$ cat src/rtl/torque_pkg.sv
// Shared types and the torque-to-bar-level mapping for the torque bar display.
package torque_pkg;

  typedef enum logic [1:0] {STOP = 2'b00, LEFT = 2'b01, RIGHT = 2'b10, FWD = 2'b11} instr_e;

  typedef enum logic [1:0] {IDLE, TRACK, DRAIN} disp_state_e;

  // Floor of torque*n_led/tmax; full torque lights the whole bar.
  function automatic int level_of(input int torque, input int n_led, input int tmax);
    return (torque * n_led) / tmax;
  endfunction

endpackage

$ cat src/rtl/torque_tick_gen.sv
// Ramp-step prescaler: one-cycle tick every DIV enabled clocks, held at 0 while disabled.
module torque_tick_gen #(
  parameter int DIV = 2
) (
  input  logic clk,
  input  logic rst_n,
  input  logic en,
  output logic tick
);
  localparam int CW = $clog2(DIV);

  logic [CW-1:0] cnt;

  assign tick = en && (cnt == CW'(DIV - 1));

  always_ff @(posedge clk or negedge rst_n) begin
    if (!rst_n) begin
      cnt <= '0;
    end else if (!en || tick) begin
      cnt <= '0;
    end else begin
      cnt <= cnt + CW'(1);
    end
  end
endmodule

$ cat src/rtl/torque_bar_animator.sv
// Two LED bar graphs ramping one LED per step tick toward the commanded torque level;
// inputs land one clock late, reversals drain the old side first. TORQUE_HAZARD_EN adds the STOP blink.
module torque_bar_animator
  import torque_pkg::*;
#(
  parameter int N_LED     = 9,
  parameter int TORQUE_W  = 2,
  parameter int STEP_DIV  = 2_500_000,
  parameter int BLINK_DIV = 10
) (
  input  logic                clk,
  input  logic                rst_n,
  input  logic                enable,
  input  logic [1:0]          instruction,
  input  logic [TORQUE_W-1:0] torque,
  output logic [N_LED-1:0]    left_LED,
  output logic [N_LED-1:0]    right_LED,
  output logic                settled
);
  localparam int TMAX = 2**TORQUE_W - 1;
  localparam int LW   = $clog2(N_LED + 1);

  typedef logic [LW-1:0] lvl_t;

  instr_e              instr_q, instr_prev;
  logic [TORQUE_W-1:0] torque_q;
  disp_state_e         state;
  lvl_t                lvl_l, lvl_r, tgt, tgt_l, tgt_r, drain_lvl;
  logic                tick, drain_left, rev_to_right, rev_to_left, enter_drain, drain_sel;

  function automatic lvl_t step_to(input lvl_t cur, input lvl_t dst);
    if (cur < dst) return cur + lvl_t'(1);
    if (cur > dst) return cur - lvl_t'(1);
    return cur;
  endfunction

  torque_tick_gen #(.DIV(STEP_DIV)) u_step (
    .clk  (clk),
    .rst_n(rst_n),
    .en   (enable),
    .tick (tick)
  );

  assign tgt   = lvl_t'(level_of(int'(torque_q), N_LED, TMAX));
  assign tgt_l = (instr_q == LEFT  || instr_q == FWD) ? tgt : '0;
  assign tgt_r = (instr_q == RIGHT || instr_q == FWD) ? tgt : '0;

  // Only a direct LEFT<->RIGHT swap with the old side still lit forces a drain.
  assign rev_to_right = (instr_prev == LEFT)  && (instr_q == RIGHT) && (lvl_l != '0);
  assign rev_to_left  = (instr_prev == RIGHT) && (instr_q == LEFT)  && (lvl_r != '0);
  assign enter_drain  = (state == TRACK) && (rev_to_right || rev_to_left);
  assign drain_sel    = (state == DRAIN) ? drain_left : rev_to_right;
  assign drain_lvl    = drain_sel ? lvl_l : lvl_r;

  always_ff @(posedge clk or negedge rst_n) begin
    if (!rst_n) begin
      instr_q    <= STOP;
      instr_prev <= STOP;
      torque_q   <= '0;
      state      <= IDLE;
      lvl_l      <= '0;
      lvl_r      <= '0;
      drain_left <= 1'b0;
      settled    <= 1'b0;
    end else begin
      instr_q    <= instr_e'(instruction);
      instr_prev <= instr_q;
      torque_q   <= torque;
      if (!enable) begin
        state   <= IDLE;
        lvl_l   <= '0;
        lvl_r   <= '0;
        settled <= 1'b0;
      end else begin
        settled <= (state == TRACK) && (lvl_l == tgt_l) && (lvl_r == tgt_r);
        case (state)
          IDLE: state <= TRACK;
          TRACK, DRAIN: begin
            if (state == DRAIN || enter_drain) begin
              drain_left <= drain_sel;
              if (tick && drain_lvl != '0) begin
                if (drain_sel) lvl_l <= lvl_l - lvl_t'(1);
                else           lvl_r <= lvl_r - lvl_t'(1);
              end
              state <= (drain_lvl == '0 || (tick && drain_lvl == lvl_t'(1))) ? TRACK : DRAIN;
            end else if (tick) begin
              lvl_l <= step_to(lvl_l, tgt_l);
              lvl_r <= step_to(lvl_r, tgt_r);
            end
          end
          default: state <= IDLE;
        endcase
      end
    end
  end

`ifdef TORQUE_HAZARD_EN
  localparam int BW = (BLINK_DIV > 1) ? $clog2(BLINK_DIV) : 1;

  logic [BW-1:0] blink_cnt;
  logic          blink_on, haz_act;

  assign haz_act = (state == TRACK) && (instr_q == STOP) && (lvl_l == '0) && (lvl_r == '0);

  always_ff @(posedge clk or negedge rst_n) begin
    if (!rst_n) begin
      blink_cnt <= '0;
      blink_on  <= 1'b1;
    end else if (!haz_act) begin
      blink_cnt <= '0;
      blink_on  <= 1'b1;
    end else if (tick) begin
      if (blink_cnt == BW'(BLINK_DIV - 1)) begin
        blink_cnt <= '0;
        blink_on  <= ~blink_on;
      end else begin
        blink_cnt <= blink_cnt + BW'(1);
      end
    end
  end
`endif

  always_comb begin
    left_LED  = '0;
    right_LED = '0;
    for (int i = 0; i < N_LED; i++) begin
      left_LED[i]  = (i < int'(lvl_l));
      right_LED[i] = (i >= N_LED - int'(lvl_r));
    end
`ifdef TORQUE_HAZARD_EN
    if (haz_act && blink_on) begin
      left_LED[N_LED-1] = 1'b1;
      right_LED[0]      = 1'b1;
    end
`endif
  end

endmodule

$ cat config.mk
export PLATFORM = ihp-sg13g2
export DESIGN_NAME = torque_bar_animator
export DESIGN_NICKNAME = d
export VERILOG_FILES = /design/src/rtl/torque_pkg.sv /design/src/rtl/torque_tick_gen.sv /design/src/rtl/torque_bar_animator.sv
export SDC_FILE = /design/constraint.sdc
export NUM_CORES = 1
export LEC_CHECK = 0
export ABC_AREA = 0
export BUFFER_PORTS_ARGS = -buffer_cell sg13g2_buf_2
export CAP_MARGIN = 20
export CORE_ASPECT_RATIO = 0.75
export CORE_MARGIN = 35
export CORE_UTILIZATION = 54
export DETAILED_ROUTE_END_ITERATION = 16
export GPL_TIMING_DRIVEN = 0
export HOLD_SLACK_MARGIN = 0.1
export PLACE_DENSITY = 0.76
export SYNTH_ARGS = -nofsm -noshare
export SYNTH_HDL_FRONTEND = slang
export SYNTH_SLANG_ARGS = --single-unit
$ cat constraint.sdc
create_clock -name clk -period 1.5 [get_ports clk]
set_clock_uncertainty 0.1 [all_clocks]
set_input_delay 0.15 -clock clk [delete_from_list [all_inputs] [get_ports clk]]
set_output_delay 0.15 -clock clk [all_outputs]
set_load 0.02 [all_outputs]
==> impl_metrics.prom, run 1 <==
# TYPE chip_impl_metric gauge
chip_impl_metric{name="placedCellCount",unit=""} 343
chip_impl_metric{name="ys_seq_area_frac",unit=""} 0.437
chip_impl_metric{name="fill_cells",unit=""} 360
chip_impl_info{name="outcome",value="finished, violations left"} 1
chip_impl_metric{name="max_cap_violations",unit=""} 0
chip_impl_metric{name="io-pin-count",unit=""} 26
chip_impl_metric{name="worst_hold_path.num_cells",unit=""} 4
chip_impl_metric{name="clk-insertion-delay-late",unit="ns"} 0.23
chip_impl_metric{name="power_density_cells",unit="mW/mm²"} 683
chip_impl_metric{name="final_std_cells_w_o_fill",unit=""} 416
chip_impl_info{name="yosysTopAreaCell",value="sg13g2_dfrbpq_1"} 1
chip_impl_metric{name="final-seq-area",unit="mm²"} 0.00199
chip_impl_metric{name="report.final.hold_viol_count",unit=""} 0
chip_impl_metric{name="arrival_time_of_the_worst_setup_path",unit="ns"} 1.66
chip_impl_info{name="crit_path_start_kind",value="flip-flop"} 1
chip_impl_metric{name="multi_input_comb_area",unit="mm²"} 0.00238
chip_impl_metric{name="synth.top_cell.area_share",unit=""} 0.437
chip_impl_info{name="layout_common_cells",value="sg13g2_buf_1, sg13g2_nor2_1, sg13g2_buf_2"} 1
chip_impl_metric{name="routed_wl",unit="µm"} 10100
chip_impl_metric{name="leftover_overflow_at_the_end_of_global_routing",unit=""} 0
chip_impl_metric{name="die_area",unit="mm²"} 0.0261
chip_impl_metric{name="crit_path_max_fanout",unit=""} 5
chip_impl_metric{name="antenna_violations_before_repair",unit=""} 0
chip_impl_metric{name="total_setup_violations_reported_at_the_end_of_the_flow",unit=""} 12
chip_impl_metric{name="max_freq",unit="MHz"} 608
chip_impl_info{name="setup_repair_after_global_routing_missed_its_margin",value="true"} 1
chip_impl_info{name="layout_commonest_cell",value="sg13g2_buf_1"} 1
chip_impl_metric{name="htree_levels",unit=""} 3
chip_impl_metric{name="port-buffer-count",unit=""} 25
chip_impl_metric{name="pre_cts_worst_setup_slack",unit="ns"} -0.433
chip_impl_metric{name="number_of_cells_on_the_worst_reg_to_reg_path",unit=""} 10
chip_impl_metric{name="ys_warn_count",unit=""} 1
chip_impl_metric{name="floorplan.rows",unit=""} 20
chip_impl_metric{name="worst_slew_pin_slew",unit="ns"} 0.234
chip_impl_metric{name="diodes",unit=""} 0
chip_impl_metric{name="clk_pin_slew_worst_paths",unit="ns"} 0.05
chip_impl_info{name="source_of_the_worst_register_to_register_timing_path",value="lvl_l[0]"} 1
chip_impl_metric{name="min_period",unit="ns"} 1.65
chip_impl_metric{name="timing.max_slew.rel_slack",unit=""} 0.907
chip_impl_info{name="critical_path_class",value="reg -> reg"} 1
chip_impl_metric{name="clock-sinks",unit=""} 40
chip_impl_metric{name="number_of_instances_in_the_synthesized_netlist",unit=""} 300
chip_impl_metric{name="reg2reg_setup_slack",unit="ns"} -0.15
chip_impl_metric{name="final-max-slew-violation-count",unit=""} 0
chip_impl_metric{name="die_w",unit="µm"} 175
chip_impl_metric{name="syn_area",unit="mm²"} 0.00448
chip_impl_metric{name="routabilityCongestion",unit=""} 0.489
chip_impl_metric{name="power.leakage",unit="nW"} 175
chip_impl_info{name="hp-start",value="enable"} 1
chip_impl_metric{name="final_setup_slack_of_the_worst_path",unit="ns"} -0.145
chip_impl_metric{name="first_pass_grt_wire_length",unit="µm"} 14800
chip_impl_info{name="clk_root_buffer_cell",value="sg13g2_buf_4"} 1
chip_impl_metric{name="number_of_detailed_routing_iterations_run_before_antenna_repair",unit=""} 4
chip_impl_metric{name="max_fanout_violation_count",unit=""} 0
chip_impl_metric{name="grt.total_usage",unit=""} 0.0491
chip_impl_metric{name="final.period_utilization",unit=""} 1.10
chip_impl_metric{name="initial_utilization",unit=""} 0.564
chip_impl_metric{name="avgRoutedWirePerCell",unit="µm"} 24.2
chip_impl_metric{name="drtIter0Drc",unit=""} 198
chip_impl_metric{name="num-nets-final",unit=""} 420
chip_impl_metric{name="postSynthNetCount",unit=""} 307
chip_impl_metric{name="clockBufferDepth",unit=""} 2
chip_impl_metric{name="grt_start_max_net_pins",unit=""} 9
chip_impl_metric{name="ffs_latches_synth",unit=""} 40
chip_impl_metric{name="route.detailed.drc",unit=""} 0
chip_impl_metric{name="cts_buf_count",unit=""} 9
chip_impl_metric{name="die-height",unit="µm"} 149
chip_impl_metric{name="worst_hold_slack",unit="ns"} 0.118
chip_impl_info{name="end_point_of_the_most_critical_hold_path",value="lvl_l[1]"} 1
chip_impl_metric{name="vdd_ir_drop_max",unit="mV"} 9.37
chip_impl_info{name="min-delay-path-class",value="in -> reg"} 1
chip_impl_metric{name="hpwl",unit="µm"} 6600
chip_impl_metric{name="area_delta_synth_final",unit="%"} 28.3
chip_impl_info{name="ys.flop_type",value="sg13g2_dfrbpq_1"} 1
chip_impl_info{name="endpoint_kind",value="flip-flop"} 1
chip_impl_metric{name="drt.antenna.violating_nets",unit=""} 0
chip_impl_metric{name="total_via_count_in_the_routed_design",unit=""} 2538
chip_impl_info{name="violations",value="negative setup slack"} 1
chip_impl_info{name="yosys-top-cells-area",value="sg13g2_dfrbpq_1, sg13g2_nor2_1, sg13g2_nand2_1"} 1
chip_impl_metric{name="taps",unit=""} 0
chip_impl_info{name="cts_tree",value="done"} 1
chip_impl_metric{name="avgViaCountPerCell",unit=""} 6.10
chip_impl_metric{name="syn-mean-instance-area",unit="µm²"} 14.9
chip_impl_metric{name="timing.critical_path.required",unit="ns"} 1.51
chip_impl_metric{name="netlist-cell-type-count",unit=""} 34
chip_impl_metric{name="design.core.area",unit="mm²"} 0.00795
chip_impl_metric{name="fraction_of_layout_instances_using_a_drive_strength_above_1",unit=""} 0.240
chip_impl_info{name="timing.rr.end",value="lvl_l[2]"} 1
chip_impl_metric{name="first_global_vias",unit=""} 2403
where the power goes:
group / switching [mW] / internal [mW] / total (mW)
clock network: 0.257 / 0.257 / 0.514
registers: 0.0801 / 1.62 / 1.70
logic: 0.977 / 0.739 / 1.72
total: 1.31 / 2.61 / 3.93
registers in the layout, indices dropped and copies added, names as in the netlist:
register,count
instr_q,2
lvl_r,4
settled,1
drain_left,1
instr_prev,2
torque_q,2
state,2
lvl_l,4
u_step.cnt,22
worst max-delay path by stage:
| stage | endpoint | slack (ns) | startpoint |
|---|---|---|---|
| 3_3_place_gp | lvl_r[2] | -0.26 | lvl_l[0] |
| 6_report | lvl_l[2] | -0.15 | lvl_l[0] |
| 5_1_grt | lvl_r[2] | -0.21 | torque_q[1] |
| 2_1_floorplan | u_step.cnt[21] | -0.008 | u_step.cnt[1] |
| 4_1_cts | lvl_l[2] | -0.12 | lvl_l[3] |
| 3_5_place_dp | lvl_r[2] | -0.43 | lvl_l[3] |
cell families after synthesis:
| group | count (synthesis) | share of synthesized area |
|---|---|---|
| DFF | 40 | 0.437 |
| and+or+nand+nor | 148 | 0.306 |
| AOI/OAI and AO/OA | 48 | 0.106 |
| muxes | 7 | 0.0283 |
| buffers and inverters | 35 | 0.0510 |
| xor gates and xnor gates | 22 | 0.0713 |
critical path, stage by stage (launching register included):
cell and delay, ns:
sg13g2_dfrbpq_2 0.21, sg13g2_nor4_2 0.21, sg13g2_nor4_2 0.09, sg13g2_o21ai_1 0.16, sg13g2_buf_1 0.12, sg13g2_nand3_1 0.09
sg13g2_buf_4 0.11, sg13g2_and2_1 0.08, sg13g2_o21ai_1 0.11, sg13g2_mux2_1 0.19, sg13g2_o21ai_1 0.04
metrics by stage:
stage	power, mW	TNS (ns)	cell area, µm²	utilization
3_3_place_gp	3.09	-1.85	4730	0.595
6_report	3.93	-1.07	5750	0.724
4_1_cts	3.81	-0.744	5580	0.702
2_1_floorplan	2.66	-0.00810	4510	-
5_1_grt	4.12	-2.15	5750	0.724
3_5_place_dp	3.15	-3.93	4860	0.612
what timing repair did:
| action | in CTS | in global routing |
|---|---|---|
| hold buffers | 6 | 0 |
| setup buffers | 43 | 21 |
| gates resized for setup | 35 | 25 |
| pin swaps | 24 | 21 |
| hold endpoints to repair | 6 | 0 |
| endpoints found under the setup margin | 28 | 23 |
layout make-up:
| class | count | share of cell area |
|---|---|---|
| Sequential cell | 40 | 0.346 |
| Timing Repair Buffer | 104 | 0.174 |
| Inverter | 22 | 0.0215 |
| Buffer | 11 | 0.0161 |
| Multi-Input combinational cell | 225 | 0.414 |
| Clock buffer | 14 | 0.0290 |
per-layer routing:
| layer | global-route usage | up-vias | wire [µm] |
|---|---|---|---|
| Metal1 | - | 1272 | - |
| Metal2 | 0.119 | 1144 | 5060 |
| Metal3 | 0.0817 | 122 | 4480 |
| Metal4 | 0.000170 | 0 | 547 |
| Metal5 | 0 | - | 0 |
synthesized netlist by cell type (all sizes together), types with 2 or more instances:
library cell / count
nand2: 32
buf: 13
nor4: 11
mux2: 7
and2: 10
or2: 4
o21ai: 24
nor3: 6
nand2b: 15
a221oi: 2
xor2: 8
dfrbpq: 40
and4: 3
xnor2: 14
nand3: 10
a22oi: 7
nand4: 5
nor2: 42
nor2b: 5
a21oi: 11
inv: 22
a21o: 4
and3: 2
Note: power is estimated with default switching activity, not from simulation.
==> run 2, diff against run 1 <==
--- a/config.mk
+++ b/config.mk
@@ -14,7 +14,7 @@
 export DETAILED_ROUTE_END_ITERATION = 16
 export GPL_TIMING_DRIVEN = 0
 export HOLD_SLACK_MARGIN = 0.1
-export PLACE_DENSITY = 0.76
+export PLACE_DENSITY = 0.78
 export SYNTH_ARGS = -nofsm -noshare
 export SYNTH_HDL_FRONTEND = slang
 export SYNTH_SLANG_ARGS = --single-unit
==> impl_metrics.prom, run 2 (synthesis gave the netlist of run 1 again) <==
# TYPE chip_impl_metric gauge
chip_impl_metric{name="grt.total_usage",unit=""} 0.0492
chip_impl_metric{name="avgRoutedWirePerCell",unit="µm"} 23.9
chip_impl_info{name="clk_root_buffer_cell",value="sg13g2_buf_4"} 1
chip_impl_info{name="launching_element_of_the_worst_setup_path",value="lvl_l[1]"} 1
chip_impl_metric{name="clock-sinks",unit=""} 40
chip_impl_metric{name="first_global_vias",unit=""} 2492
chip_impl_metric{name="max_freq",unit="MHz"} 613
chip_impl_metric{name="floorplan.rows",unit=""} 20
chip_impl_metric{name="design.core.area",unit="mm²"} 0.00795
chip_impl_metric{name="timing.critical_path.required",unit="ns"} 1.52
chip_impl_metric{name="final-max-slew-violation-count",unit=""} 0
chip_impl_metric{name="clk-insertion-delay-late",unit="ns"} 0.23
chip_impl_info{name="top_register",value="u_step.cnt"} 1
chip_impl_metric{name="die-height",unit="µm"} 149
chip_impl_metric{name="hpwl",unit="µm"} 6680
chip_impl_metric{name="power.leakage",unit="nW"} 171
chip_impl_metric{name="initial_utilization",unit=""} 0.564
chip_impl_metric{name="final_util",unit=""} 0.731
chip_impl_metric{name="grt_start_max_net_pins",unit=""} 9
chip_impl_info{name="source_of_the_worst_register_to_register_timing_path",value="lvl_l[1]"} 1
chip_impl_metric{name="routabilityCongestion",unit=""} 0.504
chip_impl_metric{name="total_setup_violations_reported_at_the_end_of_the_flow",unit=""} 9
chip_impl_metric{name="fraction_of_layout_instances_using_a_drive_strength_above_1",unit=""} 0.242
chip_impl_metric{name="seq_power_share",unit=""} 0.432
chip_impl_metric{name="power_density_cells",unit="mW/mm²"} 681
chip_impl_info{name="layout_commonest_cell",value="sg13g2_buf_1"} 1
chip_impl_metric{name="port-buffer-count",unit=""} 25
chip_impl_metric{name="placement.cell_area",unit="mm²"} 0.00486
chip_impl_metric{name="vdd_ir_drop_max",unit="mV"} 8.39
chip_impl_metric{name="taps",unit=""} 0
chip_impl_metric{name="total_via_count_in_the_routed_design",unit=""} 2500
chip_impl_info{name="min-delay-path-class",value="in -> async"} 1
chip_impl_info{name="cts_tree",value="done"} 1
chip_impl_metric{name="reg2reg_setup_slack",unit="ns"} -0.13
chip_impl_metric{name="number_of_detailed_routing_iterations_run_before_antenna_repair",unit=""} 4
chip_impl_metric{name="route.detailed.drc",unit=""} 0
chip_impl_metric{name="power.internal",unit="mW"} 2.63
chip_impl_metric{name="timing.max_slew.rel_slack",unit=""} 0.909
chip_impl_metric{name="cts_buf_count",unit=""} 9
chip_impl_metric{name="leftover_overflow_at_the_end_of_global_routing",unit=""} 0
chip_impl_metric{name="crit_path_max_fanout",unit=""} 5
chip_impl_metric{name="detail_route.wirelength.metal2",unit="µm"} 4870
chip_impl_metric{name="clk_pin_slew_worst_paths",unit="ns"} 0.05
chip_impl_info{name="critical_path_class",value="reg -> reg"} 1
chip_impl_metric{name="diodes",unit=""} 0
chip_impl_info{name="setup.worst_path.end",value="lvl_l[1]"} 1
chip_impl_metric{name="drtIter0Drc",unit=""} 212
chip_impl_metric{name="power.net_switching",unit="mW"} 1.32
chip_impl_metric{name="power.share.combinational",unit=""} 0.433
chip_impl_metric{name="pre_cts_worst_setup_slack",unit="ns"} -0.400
chip_impl_metric{name="die_area",unit="mm²"} 0.0261
chip_impl_metric{name="metal3WireLength",unit="µm"} 4680
chip_impl_metric{name="max_cap_violations",unit=""} 0
chip_impl_metric{name="clock_power_share",unit=""} 0.135
chip_impl_metric{name="num-nets-final",unit=""} 423
chip_impl_info{name="endpoint_kind",value="flip-flop"} 1
chip_impl_metric{name="die_w",unit="µm"} 175
chip_impl_metric{name="antenna_violations_before_repair",unit=""} 0
chip_impl_metric{name="max_fanout_violation_count",unit=""} 0
chip_impl_metric{name="avgViaCountPerCell",unit=""} 5.94
chip_impl_metric{name="report.final.hold_viol_count",unit=""} 0
chip_impl_info{name="outcome",value="finished, violations left"} 1
chip_impl_info{name="setup_repair_after_global_routing_missed_its_margin",value="true"} 1
chip_impl_metric{name="worst_slew_pin_slew",unit="ns"} 0.229
chip_impl_info{name="timing.rr.end",value="lvl_l[1]"} 1
chip_impl_metric{name="arrival_time_of_the_worst_setup_path",unit="ns"} 1.65
chip_impl_info{name="crit_path_start_kind",value="flip-flop"} 1
chip_impl_metric{name="sw_frac_of_total",unit=""} 0.334
chip_impl_info{name="violations",value="negative setup slack"} 1
chip_impl_metric{name="number_of_cells_on_the_worst_reg_to_reg_path",unit=""} 10
chip_impl_metric{name="clockBufferDepth",unit=""} 2
chip_impl_info{name="largestRegisters",value="u_step.cnt: 22 flops, lvl_l: 4 flops, lvl_r: 4 flops"} 1
chip_impl_metric{name="largest_register_ff_count",unit=""} 22
chip_impl_metric{name="first_pass_grt_wire_length",unit="µm"} 15100
chip_impl_metric{name="dr_wl_metal4",unit="µm"} 516
chip_impl_metric{name="min_period",unit="ns"} 1.63
chip_impl_metric{name="routed_wl",unit="µm"} 10100
chip_impl_metric{name="htree_levels",unit=""} 3
chip_impl_metric{name="drt.antenna.violating_nets",unit=""} 0
chip_impl_metric{name="area_delta_synth_final",unit="%"} 29.6
chip_impl_info{name="layout_common_cells",value="sg13g2_buf_1, sg13g2_nor2_1, sg13g2_buf_2"} 1
chip_impl_metric{name="final.period_utilization",unit=""} 1.09
chip_impl_metric{name="final_setup_slack_of_the_worst_path",unit="ns"} -0.133
chip_impl_metric{name="design_area",unit="mm²"} 0.00581
chip_impl_metric{name="io-pin-count",unit=""} 26
==> run 2: cell types whose count changed in the layout (fill, tap and decap cells not counted), sizes merged <==
cell,previous run,this run
buf,123,128
==> run 2: routing by layer <==
| metal | GRT usage | up-vias | share of wire |
|---|---|---|---|
| Metal1 | - | 1275 | - |
| Metal2 | 0.111 | 1129 | 0.48 |
| Metal3 | 0.0862 | 96 | 0.47 |
| Metal4 | 0.00204 | 0 | 0.051 |
| Metal5 | 0 | - | 0 |
==> run 2: power groups by stage <==
stage / registers, mW / clock network, mW / logic [mW]
after global routing: 1.72 / 0.586 / 1.84
after detailed placement: 1.72 / 0 / 1.42
after floorplan: 1.69 / 0 / 0.967
final: 1.71 / 0.534 / 1.71
after CTS: 1.71 / 0.544 / 1.56
after global placement: 1.71 / 0 / 1.38
==> run 2: worst min-delay path by stage <==
stage / depth (start not counted) / to / slack, ns
after floorplan: 0 / instr_q[0] / 0.08
after global placement: 1 / instr_q[0] / 0.14
after global routing: 2 / lvl_r[1] / 0.15
after CTS: 2 / lvl_r[1] / 0.15
after detailed placement: 1 / torque_q[0] / 0.14
final: 2 / lvl_r[3] / 0.16
==> run 2: area by class of cell <==
class	count	area, µm²
clock buffer	16	181
timing repair buffer	107	987
inverter	22	127
buffer	11	138
multi-input combinational	225	2380
fill	366	2140
sequential	40	1990
==> run 2: timing repair <==
item / in CTS / in global routing
endpoints found under the hold margin: 7 / 0
pin swaps: 21 / 28
setup buffers: 46 / 21
gates resized for setup: 41 / 24
hold buffers: 6 / 0
endpoints found under the setup margin: 26 / 29
==> run 2: critical path, cell delays in order, from the launching register on <==
cell	delay [ns]
sg13g2_dfrbpq_2	0.20
sg13g2_nor4_2	0.22
sg13g2_nor4_2	0.08
sg13g2_o21ai_1	0.14
sg13g2_buf_1	0.11
sg13g2_nand3_1	0.10
sg13g2_buf_4	0.12
sg13g2_o21ai_1	0.11
sg13g2_nand3_1	0.12
sg13g2_mux2_1	0.16
sg13g2_o21ai_1	0.05
==> run 2: through the flow <==
stage / hold slack (ns) / setup TNS [ns] / total power, mW / instances
6_report: 0.156 / -0.719 / 3.95 / 421
5_1_grt: 0.150 / -1.46 / 4.15 / 421
4_1_cts: 0.146 / -0.451 / 3.81 / 407
3_5_place_dp: 0.141 / -3.91 / 3.14 / 343
3_3_place_gp: 0.141 / -1.89 / 3.09 / 325
2_1_floorplan: 0.0822 / -0.00810 / 2.66 / 300
==> run 3, diff against run 2 <==
--- a/config.mk
+++ b/config.mk
@@ -11,10 +11,12 @@
 export CORE_ASPECT_RATIO = 0.75
 export CORE_MARGIN = 35
 export CORE_UTILIZATION = 54
+export CTS_BUF_LIST = sg13g2_buf_8 sg13g2_buf_16
 export DETAILED_ROUTE_END_ITERATION = 16
 export GPL_TIMING_DRIVEN = 0
 export HOLD_SLACK_MARGIN = 0.1
 export PLACE_DENSITY = 0.78
+export SLEW_MARGIN = 25
 export SYNTH_ARGS = -nofsm -noshare
 export SYNTH_HDL_FRONTEND = slang
 export SYNTH_SLANG_ARGS = --single-unit
==> impl_metrics.prom, run 3 (synthesis gave the netlist of run 1 again) <==
# TYPE chip_impl_metric gauge
chip_impl_metric{name="vdd_ir_drop_max",unit="mV"} 13.2
chip_impl_metric{name="power.leakage",unit="nW"} 173
chip_impl_metric{name="detail_route.wirelength.metal2",unit="µm"} 4670
chip_impl_metric{name="routed_wl",unit="µm"} 9670
chip_impl_metric{name="routabilityCongestion",unit=""} 0.504
chip_impl_metric{name="grt.total_usage",unit=""} 0.0474
chip_impl_metric{name="multi_input_comb_area",unit="mm²"} 0.00237
chip_impl_metric{name="max_fanout_violation_count",unit=""} 0
chip_impl_info{name="min-delay-path-class",value="in -> reg"} 1
chip_impl_info{name="violations",value="negative setup slack"} 1
chip_impl_metric{name="avgViaCountPerCell",unit=""} 5.89
chip_impl_info{name="outcome",value="finished, violations left"} 1
chip_impl_metric{name="max_freq",unit="MHz"} 588
chip_impl_metric{name="final_setup_slack_of_the_worst_path",unit="ns"} -0.200
chip_impl_metric{name="max_cap_violations",unit=""} 0
chip_impl_metric{name="metal3WireLength",unit="µm"} 4570
chip_impl_metric{name="floorplan.rows",unit=""} 20
chip_impl_metric{name="dr_wl_metal4",unit="µm"} 425
chip_impl_metric{name="taps",unit=""} 0
chip_impl_metric{name="power_density_cells",unit="mW/mm²"} 721
chip_impl_info{name="layout_commonest_cell",value="sg13g2_buf_1"} 1
chip_impl_metric{name="io-pin-count",unit=""} 26
chip_impl_metric{name="clockBufferDepth",unit=""} 2
chip_impl_metric{name="number_of_detailed_routing_iterations_run_before_antenna_repair",unit=""} 4
chip_impl_info{name="top_register",value="u_step.cnt"} 1
chip_impl_metric{name="fraction_of_layout_instances_using_a_drive_strength_above_1",unit=""} 0.242
chip_impl_info{name="layout_common_cells",value="sg13g2_buf_1, sg13g2_nor2_1, sg13g2_buf_2"} 1
chip_impl_metric{name="clock-sinks",unit=""} 40
chip_impl_metric{name="final-max-slew-violation-count",unit=""} 0
chip_impl_metric{name="drtIter0Drc",unit=""} 148
chip_impl_info{name="setup_repair_after_global_routing_missed_its_margin",value="true"} 1
chip_impl_metric{name="htree_levels",unit=""} 3
chip_impl_metric{name="largest_register_ff_count",unit=""} 22
chip_impl_metric{name="grt_start_max_net_pins",unit=""} 9
chip_impl_metric{name="diodes",unit=""} 0
chip_impl_info{name="endpoint_kind",value="flip-flop"} 1
chip_impl_metric{name="final.period_utilization",unit=""} 1.13
chip_impl_metric{name="initial_utilization",unit=""} 0.564
chip_impl_metric{name="num-nets-final",unit=""} 420
chip_impl_metric{name="timing.max_slew.rel_slack",unit=""} 0.908
chip_impl_metric{name="die_w",unit="µm"} 175
chip_impl_metric{name="arrival_time_of_the_worst_setup_path",unit="ns"} 1.65
chip_impl_metric{name="total_power",unit="mW"} 4.18
chip_impl_metric{name="die-height",unit="µm"} 149
chip_impl_metric{name="total_via_count_in_the_routed_design",unit=""} 2463
chip_impl_metric{name="route.detailed.drc",unit=""} 0
chip_impl_info{name="cts_tree",value="done"} 1
chip_impl_info{name="critical_path_class",value="reg -> reg"} 1
chip_impl_info{name="largestRegisters",value="u_step.cnt: 22 flops, lvl_l: 4 flops, lvl_r: 4 flops"} 1
chip_impl_info{name="clk_root_buffer_cell",value="sg13g2_buf_8"} 1
chip_impl_metric{name="antenna_violations_before_repair",unit=""} 0
chip_impl_metric{name="hpwl",unit="µm"} 6680
chip_impl_metric{name="final-seq-area",unit="mm²"} 0.00199
chip_impl_metric{name="drt.antenna.violating_nets",unit=""} 0
chip_impl_metric{name="clk_pin_slew_worst_paths",unit="ns"} 0.03
chip_impl_metric{name="reg2reg_setup_slack",unit="ns"} -0.20
chip_impl_metric{name="design.core.area",unit="mm²"} 0.00795
chip_impl_metric{name="cts_buf_count",unit=""} 9
chip_impl_metric{name="crit_path_max_fanout",unit=""} 6
chip_impl_metric{name="fill_cells",unit=""} 366
chip_impl_metric{name="port-buffer-count",unit=""} 25
chip_impl_metric{name="leftover_overflow_at_the_end_of_global_routing",unit=""} 0
chip_impl_info{name="crit_path_start_kind",value="flip-flop"} 1
chip_impl_metric{name="setup_total_negative_slack",unit="ns"} -1.20
chip_impl_metric{name="first_pass_grt_wire_length",unit="µm"} 14600
chip_impl_metric{name="area_delta_synth_final",unit="%"} 29.3
chip_impl_metric{name="total_setup_violations_reported_at_the_end_of_the_flow",unit=""} 10
chip_impl_metric{name="avgRoutedWirePerCell",unit="µm"} 23.1
chip_impl_metric{name="first_global_vias",unit=""} 2447
chip_impl_metric{name="die_area",unit="mm²"} 0.0261
chip_impl_metric{name="final_std_cells_w_o_fill",unit=""} 418
chip_impl_metric{name="placedCellCount",unit=""} 343
chip_impl_metric{name="worst_slew_pin_slew",unit="ns"} 0.232
chip_impl_metric{name="clk-insertion-delay-late",unit="ns"} 0.17
chip_impl_metric{name="min_period",unit="ns"} 1.70
chip_impl_metric{name="timing.critical_path.required",unit="ns"} 1.45
chip_impl_metric{name="report.final.hold_viol_count",unit=""} 0
==> run 3: changes by cell type in the layout (fill, tap and decap cells not counted), moves of 2 or more <==
cell,delta
sg13g2_buf_4,-6
sg13g2_a21oi_2,-2
sg13g2_inv_1,+7
sg13g2_buf_8,+6
sg13g2_a21oi_1,+2
sg13g2_buf_1,-9
sg13g2_dlygate4sd3_1,-2
==> run 3: stage by stage <==
stage,util,setup WS [ns],hold slack (ns),instance area (µm²)
after floorplan,-,-0.00810,0.0822,4510
final,0.729,-0.200,0.113,5800
after detailed placement,0.612,-0.400,0.141,4860
after CTS,0.704,-0.0882,0.103,5590
after global placement,0.595,-0.274,0.141,4730
after global routing,0.729,-0.285,0.119,5800
==> run 3: final timing paths <==
check,from,endpoint,depth (start not counted)
hold / removal,enable,u_step.cnt[21],3
setup reg to reg,lvl_l[2],lvl_l[1],10
max in group asynchronous,rst_n,lvl_l[0],3
setup / recovery,lvl_l[2],lvl_l[1],10
hold reg to reg,instr_q[1],instr_prev[1],0
min in group asynchronous,rst_n,lvl_r[1],2
==> run 3: timing repair <==
item | in CTS | in global routing
setup buffers | 39 | 23
cloned | 0 | 0
hold buffers | 4 | 0
hold endpoints to repair | 4 | 0
setup endpoints to repair | 26 | 27
gates resized for setup | 39 | 18
pin swaps | 26 | 23
==> run 3: area by class of cell <==
cell class	instances	share of cell area
multi-input combinational	225	0.409
sequential	40	0.344
timing repair buffer	104	0.164
clock buffer	9	0.0366
inverter	22	0.0213
buffer	11	0.0188
clock inverter	7	0.00657
==> run 3: where the power goes <==
group | switching, mW | internal, mW | total [mW]
combinational | 0.969 | 0.750 | 1.72
clock | 0.299 | 0.455 | 0.754
sequential | 0.0823 | 1.62 | 1.71
total | 1.35 | 2.83 | 4.18
==> run 3: worst max-delay path, cell delays in order (launching register included) <==
cell,delay (ns)
sg13g2_dfrbpq_2,0.21
sg13g2_nor4_2,0.21
sg13g2_nor4_2,0.09
sg13g2_o21ai_1,0.17
sg13g2_buf_1,0.11
sg13g2_nand3_1,0.08
sg13g2_buf_4,0.10
sg13g2_o21ai_1,0.11
sg13g2_nand3_1,0.16
sg13g2_mux2_1,0.18
sg13g2_o21ai_1,0.05
==> run 3: metal layers <==
metal | global-route usage | part of all wire | vias to the layer above
Metal5 | 0 | 0 | -
Metal4 | 0.000170 | 0.044 | 0
Metal3 | 0.0861 | 0.47 | 97
Metal2 | 0.105 | 0.48 | 1100
Metal1 | - | - | 1266
